### src/rtl/text_seg_pkg.sv
// Shared types and width helpers for the text line segmenter.
package text_seg_pkg;

    localparam int unsigned DefDataWidth   = 8;
    localparam int unsigned DefImageWidth  = 131;
    localparam int unsigned DefImageHeight = 185;
    localparam int unsigned DefThreshold   = 128;

    typedef enum logic [1:0] {
        S_GAP,
        S_LINE,
        S_EMIT,
        S_DONE
    } seg_state_e;

    // Counter width for values 0..n-1, never narrower than one bit.
    function automatic int unsigned cnt_width(input int unsigned n);
        return (n <= 2) ? 1 : $clog2(n);
    endfunction

endpackage

### src/rtl/text_line_segmenter_if.sv
// Pixel-in / segment-out handshake bundle of the text line segmenter.
interface text_line_segmenter_if
    import text_seg_pkg::*;
#(
    parameter int unsigned DATA_WIDTH   = DefDataWidth,
    parameter int unsigned IMAGE_HEIGHT = DefImageHeight
);
    localparam int unsigned RW = cnt_width(IMAGE_HEIGHT);
    localparam int unsigned LW = cnt_width(IMAGE_HEIGHT + 1);

    logic                  pix_valid;
    logic [DATA_WIDTH-1:0] pix_data;
    logic                  pix_ready;
    logic                  seg_valid;
    logic                  seg_ready;
    logic [RW-1:0]         seg_top;
    logic [RW-1:0]         seg_bottom;
    logic                  frame_done;
    logic [LW-1:0]         line_count;

    // Pixel source / segment consumer side.
    modport master (
        output pix_valid, pix_data, seg_ready,
        input  pix_ready, seg_valid, seg_top, seg_bottom, frame_done, line_count
    );

    // Segmenter side.
    modport slave (
        input  pix_valid, pix_data, seg_ready,
        output pix_ready, seg_valid, seg_top, seg_bottom, frame_done, line_count
    );

endinterface

### src/rtl/text_line_segmenter_row_ink_counter.sv
// Threshold compare, column/row counters and per-row ink count.
// Macro SEG_INVERT_EN selects light-on-dark ink polarity.
module row_ink_counter
    import text_seg_pkg::*;
#(
    parameter int unsigned DATA_WIDTH   = DefDataWidth,
    parameter int unsigned IMAGE_WIDTH  = DefImageWidth,
    parameter int unsigned IMAGE_HEIGHT = DefImageHeight,
    parameter int unsigned THRESHOLD    = DefThreshold,
    parameter int unsigned MIN_INK      = 1,
    localparam int unsigned RW          = cnt_width(IMAGE_HEIGHT)
) (
    input  logic                  clk,
    input  logic                  rst_n,
    input  logic                  pix_fire_i,
    input  logic [DATA_WIDTH-1:0] pix_data_i,
    input  logic                  clear_i,
    output logic                  row_end_o,
    output logic [RW-1:0]         row_o,
    output logic                  text_o,
    output logic                  last_row_o
);
    localparam int unsigned CW = cnt_width(IMAGE_WIDTH);
    localparam logic [DATA_WIDTH-1:0] Thresh  = DATA_WIDTH'(THRESHOLD);
    localparam logic [CW-1:0]         ColLast = CW'(IMAGE_WIDTH - 1);
    localparam logic [RW-1:0]         RowLast = RW'(IMAGE_HEIGHT - 1);
    localparam logic [CW-1:0]         ColOne  = CW'(1);
    localparam logic [RW-1:0]         RowOne  = RW'(1);
    localparam logic [CW:0]           InkOne  = (CW + 1)'(1);
    localparam logic [CW:0]           MinInk  = (CW + 1)'(MIN_INK);

    logic [CW-1:0] col_q, col_d;
    logic [RW-1:0] row_q, row_d;
    logic [CW:0]   ink_q, ink_d;
    logic          is_ink;
    logic [CW:0]   ink_sum;
    logic          col_last;

`ifdef SEG_INVERT_EN
    assign is_ink = (pix_data_i >= Thresh);
`else
    assign is_ink = (pix_data_i < Thresh);
`endif

    // Saturating count including the pixel currently on the bus.
    assign ink_sum  = (is_ink && (ink_q != '1)) ? ink_q + InkOne : ink_q;
    assign col_last = (col_q == ColLast);

    assign row_end_o  = pix_fire_i && col_last;
    assign row_o      = row_q;
    assign text_o     = (ink_sum >= MinInk);
    assign last_row_o = (row_q == RowLast);

    // Next-state for column, row and ink counters.
    always_comb begin
        col_d = col_q;
        row_d = row_q;
        ink_d = ink_q;
        if (clear_i) begin
            col_d = '0;
            row_d = '0;
            ink_d = '0;
        end else if (pix_fire_i) begin
            if (col_last) begin
                col_d = '0;
                ink_d = '0;
                row_d = last_row_o ? '0 : row_q + RowOne;
            end else begin
                col_d = col_q + ColOne;
                ink_d = ink_sum;
            end
        end
    end

    // Counter registers.
    always_ff @(posedge clk or negedge rst_n) begin
        if (!rst_n) begin
            col_q <= '0;
            row_q <= '0;
            ink_q <= '0;
        end else begin
            col_q <= col_d;
            row_q <= row_d;
            ink_q <= ink_d;
        end
    end

endmodule

### src/rtl/text_line_segmenter.sv
// Finds runs of ink rows in a raster pixel stream and reports them as
// (top, bottom) segments. Macro SEG_INVERT_EN selects light-on-dark ink.
module text_line_segmenter
    import text_seg_pkg::*;
#(
    parameter int unsigned DATA_WIDTH   = DefDataWidth,
    parameter int unsigned IMAGE_WIDTH  = DefImageWidth,
    parameter int unsigned IMAGE_HEIGHT = DefImageHeight,
    parameter int unsigned THRESHOLD    = DefThreshold,
    parameter int unsigned MIN_INK      = 1,
    parameter int unsigned MIN_LINE_H   = 2
) (
    input logic                 clk,
    input logic                 rst_n,
    text_line_segmenter_if.slave bus
);
    localparam int unsigned RW = cnt_width(IMAGE_HEIGHT);
    localparam int unsigned LW = cnt_width(IMAGE_HEIGHT + 1);
    localparam logic [RW-1:0] RowOne = RW'(1);
    localparam logic [RW:0]   ExtOne = (RW + 1)'(1);
    localparam logic [RW:0]   MinH   = (RW + 1)'(MIN_LINE_H);
    localparam logic [LW-1:0] LineOne = LW'(1);

    seg_state_e    state_q, state_d;
    logic [RW-1:0] top_q, top_d;
    logic [RW-1:0] seg_top_q, seg_top_d;
    logic [RW-1:0] seg_bottom_q, seg_bottom_d;
    logic [LW-1:0] lines_q, lines_d;
    logic [LW-1:0] line_count_q, line_count_d;
    logic          frame_end_q, frame_end_d;

    logic          pix_ready;
    logic          pix_fire;
    logic          clear;
    logic          row_end;
    logic [RW-1:0] row;
    logic          text;
    logic          last_row;
    logic          close;
    logic [RW-1:0] close_top;
    logic [RW-1:0] close_bottom;

    assign pix_ready = (state_q == S_GAP) || (state_q == S_LINE);
    assign pix_fire  = bus.pix_valid && pix_ready;

    row_ink_counter #(
        .DATA_WIDTH  (DATA_WIDTH),
        .IMAGE_WIDTH (IMAGE_WIDTH),
        .IMAGE_HEIGHT(IMAGE_HEIGHT),
        .THRESHOLD   (THRESHOLD),
        .MIN_INK     (MIN_INK)
    ) u_row_ink_counter (
        .clk       (clk),
        .rst_n     (rst_n),
        .pix_fire_i(pix_fire),
        .pix_data_i(bus.pix_data),
        .clear_i   (clear),
        .row_end_o (row_end),
        .row_o     (row),
        .text_o    (text),
        .last_row_o(last_row)
    );

    // Row-end decisions, segment close/emit and end-of-frame bookkeeping.
    always_comb begin
        state_d      = state_q;
        top_d        = top_q;
        seg_top_d    = seg_top_q;
        seg_bottom_d = seg_bottom_q;
        lines_d      = lines_q;
        line_count_d = line_count_q;
        frame_end_d  = frame_end_q;
        clear        = 1'b0;
        close        = 1'b0;
        close_top    = top_q;
        close_bottom = row;

        unique case (state_q)
            S_GAP: begin
                if (row_end) begin
                    if (text) begin
                        top_d     = row;
                        close_top = row;
                        if (last_row) close = 1'b1;
                        else          state_d = S_LINE;
                    end else if (last_row) begin
                        state_d = S_DONE;
                    end
                end
            end
            S_LINE: begin
                if (row_end) begin
                    if (!text) begin
                        close        = 1'b1;
                        close_bottom = row - RowOne;
                    end else if (last_row) begin
                        close = 1'b1;
                    end
                end
            end
            S_EMIT: begin
                if (bus.seg_ready) begin
                    lines_d = lines_q + LineOne;
                    state_d = frame_end_q ? S_DONE : S_GAP;
                end
            end
            S_DONE: begin
                lines_d = '0;
                clear   = 1'b1;
                state_d = S_GAP;
            end
            default: state_d = S_GAP;
        endcase

        if (close) begin
            // Height check done one bit wider so bottom+1 cannot wrap.
            if (({1'b0, close_bottom} + ExtOne) >= ({1'b0, close_top} + MinH)) begin
                seg_top_d    = close_top;
                seg_bottom_d = close_bottom;
                frame_end_d  = last_row;
                state_d      = S_EMIT;
            end else begin
                state_d = last_row ? S_DONE : S_GAP;
            end
        end

        // Publish the count on the edge that enters S_DONE, alongside frame_done.
        if ((state_d == S_DONE) && (state_q != S_DONE)) begin
            line_count_d = lines_d;
        end
    end

    // State and output registers.
    always_ff @(posedge clk or negedge rst_n) begin
        if (!rst_n) begin
            state_q      <= S_GAP;
            top_q        <= '0;
            seg_top_q    <= '0;
            seg_bottom_q <= '0;
            lines_q      <= '0;
            line_count_q <= '0;
            frame_end_q  <= 1'b0;
        end else begin
            state_q      <= state_d;
            top_q        <= top_d;
            seg_top_q    <= seg_top_d;
            seg_bottom_q <= seg_bottom_d;
            lines_q      <= lines_d;
            line_count_q <= line_count_d;
            frame_end_q  <= frame_end_d;
        end
    end

    assign bus.pix_ready  = pix_ready;
    assign bus.seg_valid  = (state_q == S_EMIT);
    assign bus.seg_top    = seg_top_q;
    assign bus.seg_bottom = seg_bottom_q;
    assign bus.frame_done = (state_q == S_DONE);
    assign bus.line_count = line_count_q;

endmodule
### src/flat_wrapper.sv
// flat-port wrapper written by rule: the top's interface ports become plain ports
module text_line_segmenter_flat import text_seg_pkg::*;
#(
    parameter int unsigned DATA_WIDTH   = DefDataWidth,
    parameter int unsigned IMAGE_WIDTH  = DefImageWidth,
    parameter int unsigned IMAGE_HEIGHT = DefImageHeight,
    parameter int unsigned THRESHOLD    = DefThreshold,
    parameter int unsigned MIN_INK      = 1,
    parameter int unsigned MIN_LINE_H   = 2
)
  (clk, rst_n, bus_pix_valid, bus_pix_data, bus_seg_ready, bus_pix_ready, bus_seg_valid, bus_seg_top, bus_seg_bottom, bus_frame_done, bus_line_count);
  text_line_segmenter_if #(.DATA_WIDTH(DATA_WIDTH), .IMAGE_HEIGHT(IMAGE_HEIGHT)) bus_i ();
  input logic clk;
  input logic rst_n;
  input wire logic [$bits(bus_i.pix_valid)-1:0] bus_pix_valid;
  input wire logic [$bits(bus_i.pix_data)-1:0] bus_pix_data;
  input wire logic [$bits(bus_i.seg_ready)-1:0] bus_seg_ready;
  output wire logic [$bits(bus_i.pix_ready)-1:0] bus_pix_ready;
  output wire logic [$bits(bus_i.seg_valid)-1:0] bus_seg_valid;
  output wire logic [$bits(bus_i.seg_top)-1:0] bus_seg_top;
  output wire logic [$bits(bus_i.seg_bottom)-1:0] bus_seg_bottom;
  output wire logic [$bits(bus_i.frame_done)-1:0] bus_frame_done;
  output wire logic [$bits(bus_i.line_count)-1:0] bus_line_count;
  assign bus_i.pix_valid = bus_pix_valid;
  assign bus_i.pix_data = bus_pix_data;
  assign bus_i.seg_ready = bus_seg_ready;
  assign bus_pix_ready = bus_i.pix_ready;
  assign bus_seg_valid = bus_i.seg_valid;
  assign bus_seg_top = bus_i.seg_top;
  assign bus_seg_bottom = bus_i.seg_bottom;
  assign bus_frame_done = bus_i.frame_done;
  assign bus_line_count = bus_i.line_count;
  text_line_segmenter #(.DATA_WIDTH(DATA_WIDTH), .IMAGE_WIDTH(IMAGE_WIDTH), .IMAGE_HEIGHT(IMAGE_HEIGHT), .THRESHOLD(THRESHOLD), .MIN_INK(MIN_INK), .MIN_LINE_H(MIN_LINE_H)) u_core (.clk(clk), .rst_n(rst_n), .bus(bus_i));
endmodule
### config.mk
export PLATFORM = asap7
export DESIGN_NAME = text_line_segmenter_flat
export DESIGN_NICKNAME = d
export VERILOG_FILES = /design/src/rtl/text_seg_pkg.sv /design/src/rtl/text_line_segmenter_if.sv /design/src/rtl/text_line_segmenter_row_ink_counter.sv /design/src/rtl/text_line_segmenter.sv /design/src/flat_wrapper.sv
export SDC_FILE = /design/constraint.sdc
export NUM_CORES = 1
export LEC_CHECK = 0
export ABC_AREA = 1
export BUFFER_PORTS_ARGS = -buffer_cell BUFx4_ASAP7_75t_R
export CAP_MARGIN = 40
export CORE_ASPECT_RATIO = 0.7
export CORE_MARGIN = 1
export CORE_UTILIZATION = 30
export CORNER = BC
export DETAILED_ROUTE_END_ITERATION = 12
export SYNTH_ARGS = -nofsm -noshare
export SYNTH_HDL_FRONTEND = slang
export SYNTH_SLANG_ARGS = --single-unit
### constraint.sdc
# times in ps, capacitances in fF
create_clock -name clk -period 569 [get_ports clk]
set_input_delay 85.35 -clock clk [delete_from_list [all_inputs] [get_ports clk]]
set_output_delay 85.35 -clock clk [all_outputs]
set_load 2 [all_outputs]
==> flow_summary.toml, run 1 <==
[yosys]
synth_area_leaders = "DFFASRHQNx1 (36%), NOR2x1 (7.5%), OAI21x1 (7.2%)"
yosysWarnings = 1
syn_area_um2 = 71.2
synth_top_cell_by_area = "DFFASRHQNx1"
synth_cells = 560
yosysSeqAreaShare_pct = 36.2
synth.distinct_cells = 31
syn_avg_cell_area_um2 = 0.127
ys_ff_latch = 68
yosysTopAreaCellShare_pct = 36.2

[die]
die_y_um = 14.9
rows = 47
fp.dieW_um = 20.4
initial_utilization_pct = 30.5
ios = 39
coreArea_um2 = 233
fp.dieArea_um2 = 304

[power]
p_seq_share_pct = 30.2
share_comb_of_total_power_pct = 52.6
pwr_density_cell_nw_per_um2 = 9420
power.leakage_nw = 45.8
ir_worst_vdd_mv = 2.58
pwr-share-clk_pct = 17.2
switching_share_pct = 46.6
p_int_mw = 0.410
switchingPower_mw = 0.358

[cts]
cts.clk_slew.worst_paths_ps = 19
postCtsHoldBufs = 0
numCtsBuffers = 9
clkSinkCount = 68
htreeDepth = 3
clk_latency_ps = 48
tritoncts = "done"
root_buffer = "BUFx4"
cts_buffer_depth = 2
post_cts_resized = 0

[placed_design]
place_area_um2 = 79.7
gp_congestion = 0.535
hpwlAfterDp_um = 999
dp_slack_ps = 24.2
numPortBuffers = 31

[drt]
vias = 4816
drt_iter0_drc = 83
drt_pre_antenna_iters = 4
route.m3.wl_um = 546
drtAntennaViolNets = 0
wl_m2_um = 638
wl_per_cell_um = 1.71
wl_m4_um = 102
drcViolationCount = 0
drt_wl_total_mm = 1.31
vias_per_cell = 6.30

[worst_setup_path]
path_common_cell = "NOR2x2"
start_kind = "register"
rrSetupSlack_ps = 37
critPathMaxFanout = 10
worstRegToRegCells = 25
worstPathRequired_ps = 602
r2r_end = "u_core.bus.seg_bottom[1]"
endpoint_kind = "register"
critPathSlowestCell = "DFFASRHQNx1"
arrival_ps = 566
criticalPathCategory = "reg2reg"
max_stage_delay_ps = 52
r2r_start = "u_core.u_row_ink_counter.ink_q[3]"

[final_layout]
layout_common_cells = "INVx1 (112), DFFASRHQNx1 (68), TIEHIx1 (68)"
design_area_um2 = 81.5
final_common_cell = "INVx1"
area_delta_synth_final_pct = 14.6
layout-drive-gt1-share_pct = 19.5
fin_nets = 678
antenna_cells = 0

[timing]
maxSlewViolCount = 0
finalHoldViolCount = 0
setup_violations = 0
fin_crit_sh_pct = 93.6
worst_slack_ps = 36.5
relSlewSlack_pct = 55.5
setup_tns_ps = 0
final.min_clock_period_ps = 532
rsz0062_at_grt = "no"
max_clock_freq_ghz = 1.88
tightest_slew_ps = 142
worst_hold_slack_ps = 42.1
fin_worst_skew_ps = 3.33

[min_path]
whs_endpoint = "u_core.u_row_ink_counter.col_q[2]"
hp-class = "reg2reg"
worstHoldStart = "u_core.u_row_ink_counter.col_q[2]"
holdPathStages = 1

[grt]
grt_usage_pct = 5.51
overflow = 0
first_global_vias = 4303
grt_pass1_wl_mm = 2.14
grt_max_degree = 69

[outcome]
status = "finished, final reports clean"

[run]
maxCapViolCount = 0
==> cell usage after synthesis <==
master / number
INVx2: 5
OA21x2: 13
NAND3x1: 17
NOR2x2: 7
TIEHIx1: 1
DFFASRHQNx1: 68
INVx1: 112
NAND2x1: 53
AO21x1: 37
BUFx6f: 4
NAND2x2: 4
OA211x2: 3
OR5x1: 1
XNOR2x2: 2
OR2x2: 1
BUFx2: 10
NOR2x1: 61
OR3x1: 1
XOR2x2: 21
NOR3x1: 7
BUFx3: 2
OR4x1: 2
AOI22x1: 2
AND2x2: 13
OAI22x1: 1
NAND3x2: 2
AND4x1: 4
AOI21x1: 25
AND3x1: 27
AO32x1: 10
OAI21x1: 44
==> stage by stage <==
| step | total power, mW | utilization, % | instances |
|---|---|---|---|
| finish | 0.768 | 35.0 | 765 |
| CTS | 0.773 | 34.9 | 764 |
| global placement | 0.639 | 34.1 | 747 |
| floorplan | 0.602 | - | 627 |
| detailed placement | 0.641 | 34.2 | 748 |
| global route | 0.801 | 35.0 | 765 |
==> worst max-delay path by stage <==
stage / start / depth (start not counted) / slack (ps) / endpoint
global route: u_core.u_row_ink_counter.ink_q[3] / 25 / 10 / u_core.bus.seg_bottom[0]
CTS: u_core.u_row_ink_counter.ink_q[3] / 24 / 29 / u_core.bus.seg_bottom[1]
global placement: bus_pix_data[7] / 24 / 20 / u_core.bus.seg_top[4]
floorplan: bus_pix_data[7] / 23 / 64 / u_core.bus.seg_bottom[1]
detailed placement: bus_pix_data[7] / 23 / 24 / u_core.bus.seg_bottom[2]
finish: u_core.u_row_ink_counter.ink_q[3] / 25 / 37 / u_core.bus.seg_bottom[1]
==> layout make-up <==
class,count,area [µm²]
clock buffers,10,1.15
clock inverters,6,0.554
fillers,1145,151
inverters,117,5.19
multi-input cells,358,38.7
flip-flops and latches,68,25.8
well taps,94,2.74
tie cells,68,2.97
repair buffers,44,4.48
==> state kept, by name, summed over array words and instances (netlist names) <==
register	cells
u_core.bus.seg_bottom	8
u_core.bus.seg_top	8
u_core.lines_q	8
u_core.u_row_ink_counter.col_q	8
u_core.u_row_ink_counter.row_o	8
u_core.bus.line_count	8
u_core.state_q	2
u_core.frame_end_q	1
u_core.u_row_ink_counter.ink_q	9
u_core.top_q	8
==> power by group through the flow <==
stage / registers [mW] / logic [mW] / clock network, mW
detailed placement: 0.236 / 0.404 / 0
finish: 0.232 / 0.404 / 0.132
global placement: 0.236 / 0.403 / 0
CTS: 0.232 / 0.405 / 0.135
floorplan: 0.227 / 0.375 / 0
global route: 0.235 / 0.426 / 0.141
==> critical path, delay by kind of cell, from the launching register on <==
family	cells	cell delay, ps
AO/OA/AOI/OAI	5	84
AND/OR/NAND/NOR	17	313
buffers and inverters	3	53
flip-flops	1	52
==> per-layer routing <==
| metal | track usage (%) | vias to the layer above | share of wire [%] |
|---|---|---|---|
| M1 | - | 1921 | - |
| M2 | 15.2 | 2700 | 49 |
| M3 | 9.05 | 173 | 42 |
| M4 | 1.97 | 22 | 7.8 |
| M5 | 1.01 | 0 | 1.3 |
| M6 | 0 | 0 | 0 |
| M7 | 0 | - | 0 |
==> timing repair <==
| action | in CTS | in global routing |
|---|---|---|
| setup buffers | 0 | 1 |
| setup endpoints to repair | 0 | 3 |
| endpoints found under the hold margin | 0 | 0 |
==> cells by family (layout without fill, tap and decap cells) <==
kind of cell	count (synthesis)	in the layout	share of synthesized area [%]
compound gates	135	135	20.5
flops	68	68	36.2
buf+inv	133	177	9.38
simple gates	200	200	28.7
other cells	1	68	0.0615
xor+xnor	23	23	5.18
(Power assumes the default switching activity.)
==> inputs of run 2 (changes only) <==
--- a/config.mk
+++ b/config.mk
@@ -8,7 +8,6 @@
 export ABC_AREA = 1
 export BUFFER_PORTS_ARGS = -buffer_cell BUFx4_ASAP7_75t_R
 export CAP_MARGIN = 40
-export CORE_ASPECT_RATIO = 0.7
 export CORE_MARGIN = 1
 export CORE_UTILIZATION = 30
 export CORNER = BC
==> constraint.sdc (replaced) <==
# times in ps, capacitances in fF
create_clock -name clk -period 663 [get_ports clk]
set_input_delay 99.45 -clock clk [delete_from_list [all_inputs] [get_ports clk]]
set_output_delay 99.45 -clock clk [all_outputs]
set_load 2 [all_outputs]
==> flow_summary.toml, run 2 (synthesized netlist as in run 1, its figures left out) <==
[cts]
cts_setup_buffers = 0
clkSinkCount = 68
clk_latency_ps = 49
post_cts_resized = 0
numCtsBuffers = 9
postCtsHoldBufs = 0
htreeDepth = 3
tritoncts = "done"
root_buffer = "BUFx4"
cts_buffer_depth = 2
cts.clk_slew.worst_paths_ps = 19

[power]
switching_share_pct = 47.5
ir_worst_vdd_mv = 2.43
switchingPower_mw = 0.307
power.leakage_nw = 44.5
share_comb_of_total_power_pct = 52.3
pwr_density_cell_nw_per_um2 = 7980
p_seq_share_pct = 31.3
pwr-share-clk_pct = 16.3
p_int_mw = 0.338

[placed_design]
numPortBuffers = 31
hpwlAfterDp_um = 937
dp_slack_ps = 92.4
gp_congestion = 0.542

[timing]
max_clock_freq_ghz = 1.77
setup_violations = 0
finalHoldViolCount = 0
worst_slack_ps = 97.7
setup_tns_ps = 0
final.min_clock_period_ps = 565
relSlewSlack_pct = 52.5
tightest_slew_ps = 152
fin_worst_skew_ps = 3.57
rsz0062_at_grt = "no"
maxSlewViolCount = 0
fin_crit_sh_pct = 85.3

[worst_setup_path]
path_common_cell = "NOR2x2"
crit_cells = 24
critPathMaxFanout = 23
cp_cell_sequence = "NOR2x2 > NAND2x2 > NOR2x2 > AOI21x1 > OAI21x1 > NAND2x1 > NAND2x1 > NOR2x2 > NAND2x2 > NOR2x2 > AOI21x1 > NOR2x2 > NOR2x1 > NAND3x2 > NOR2x1 > AOI21x1 > NOR2x1 > INVx1 > OAI21x1 > AOI21x1 > NOR2x2 > BUFx6f > NOR2x1 > AO21x1"
arrival_ps = 601
r2r_end = "u_core.bus.seg_bottom[6]"
rrSetupSlack_ps = 98
critPathSlowestCell = "DFFASRHQNx1"
crit_start = "u_core.u_row_ink_counter.ink_q[0]"
start_kind = "register"
critPathBufInv = 2
crit_family = "simple AND/OR/NAND/NOR gates"
r2r_start = "u_core.u_row_ink_counter.ink_q[0]"
endpoint_kind = "register"
crit_end = "u_core.bus.seg_bottom[6]"
max_stage_delay_ps = 63
criticalPathCategory = "reg2reg"
worstPathRequired_ps = 699
worstRegToRegCells = 24

[drt]
drt_iter0_drc = 73
drt_pre_antenna_iters = 3
wl_per_cell_um = 1.60
vias = 4680
vias_per_cell = 6.06
drcViolationCount = 0
drtAntennaViolNets = 0
drt_wl_total_mm = 1.23

[final_layout]
layout-drive-gt1-share_pct = 18.2
fin_nets = 667
final_common_cell = "INVx1"
final_util_pct = 34.9
largest_register_ff_count = 9
area_delta_synth_final_pct = 13.6
antenna_cells = 0
layout_common_cells = "INVx1 (112), DFFASRHQNx1 (68), TIEHIx1 (68)"
largest_register = "u_core.u_row_ink_counter.ink_q"

[run]
maxCapViolCount = 0

[die]
ios = 39
die_y_um = 17.4
fp.dieW_um = 17.4
coreArea_um2 = 232
fp.dieArea_um2 = 303
rows = 56
initial_utilization_pct = 30.7

[min_path]
hp-class = "reg2reg"

[grt]
overflow = 0
grt_usage_pct = 5.24
first_global_vias = 4357
grt_max_degree = 69
grt_pass1_wl_mm = 2.07

[outcome]
status = "finished, final reports clean"
==> run 2: changes by cell type in the layout (fill, tap and decap cells not counted) <==
cell    delta
BUFx12     -1
BUFx3     -10
BUFx6f     -1
INVx3      +1
INVx4      +1
INVx5      -1
==> run 2: power by group through the flow <==
stage / combinational, mW / clock, mW / sequential (mW)
final: 0.338 / 0.105 / 0.202
after detailed placement: 0.340 / 0 / 0.206
after CTS: 0.340 / 0.107 / 0.202
after global routing: 0.357 / 0.113 / 0.205
after floorplan: 0.322 / 0 / 0.195
after global placement: 0.338 / 0 / 0.206
==> run 2: how the worst min path moves through the flow <==
stage	from	cells past startpoint	endpoint
CTS	u_core.u_row_ink_counter.col_q[2]	1	u_core.u_row_ink_counter.col_q[2]
finish	u_core.u_row_ink_counter.col_q[2]	1	u_core.u_row_ink_counter.col_q[2]
global placement	u_core.u_row_ink_counter.col_q[2]	1	u_core.u_row_ink_counter.col_q[2]
floorplan	u_core.u_row_ink_counter.col_q[2]	1	u_core.u_row_ink_counter.col_q[2]
global route	u_core.u_row_ink_counter.col_q[2]	1	u_core.u_row_ink_counter.col_q[2]
detailed placement	u_core.u_row_ink_counter.col_q[2]	1	u_core.u_row_ink_counter.col_q[2]
==> run 2: worst register-to-register path, delay by kind of cell, from the launching register on <==
| family | cells | stage delay (ps) |
|---|---|---|
| simple gates | 15 | 306 |
| compound gates | 7 | 143 |
| flops | 1 | 63 |
| buf+inv | 2 | 41 |
==> run 2: area by class of cell <==
cell class	instances	area, µm²
multi-input combinational	358	38.7
clock inverter	7	0.612
sequential	68	25.8
fill	1187	151
inverter	117	5.19
clock buffer	9	0.919
tap	112	3.27
timing repair buffer	33	3.46
tie	68	2.97
==> run 2: stage by stage <==
| step | instance area [µm²] | hold WS [ps] | total power [mW] | instances |
|---|---|---|---|---|
| 2_1_floorplan | 74.1 | 39.7 | 0.517 | 627 |
| 3_3_place_gp | 79.2 | 41.7 | 0.544 | 755 |
| 3_5_place_dp | 79.3 | 41.2 | 0.545 | 756 |
| 4_1_cts | 80.9 | 41.7 | 0.650 | 772 |
| 5_1_grt | 80.9 | 43.1 | 0.675 | 772 |
| 6_report | 80.9 | 41.5 | 0.645 | 772 |
==> run 2: routing by layer <==
layer	up-vias	GRT usage [%]	routed length, µm
M4	29	1.33	61
M1	1899	-	-
M7	-	0	0
M2	2625	12.4	538
M3	127	10.4	608
M5	0	1.43	25
M6	0	0	0
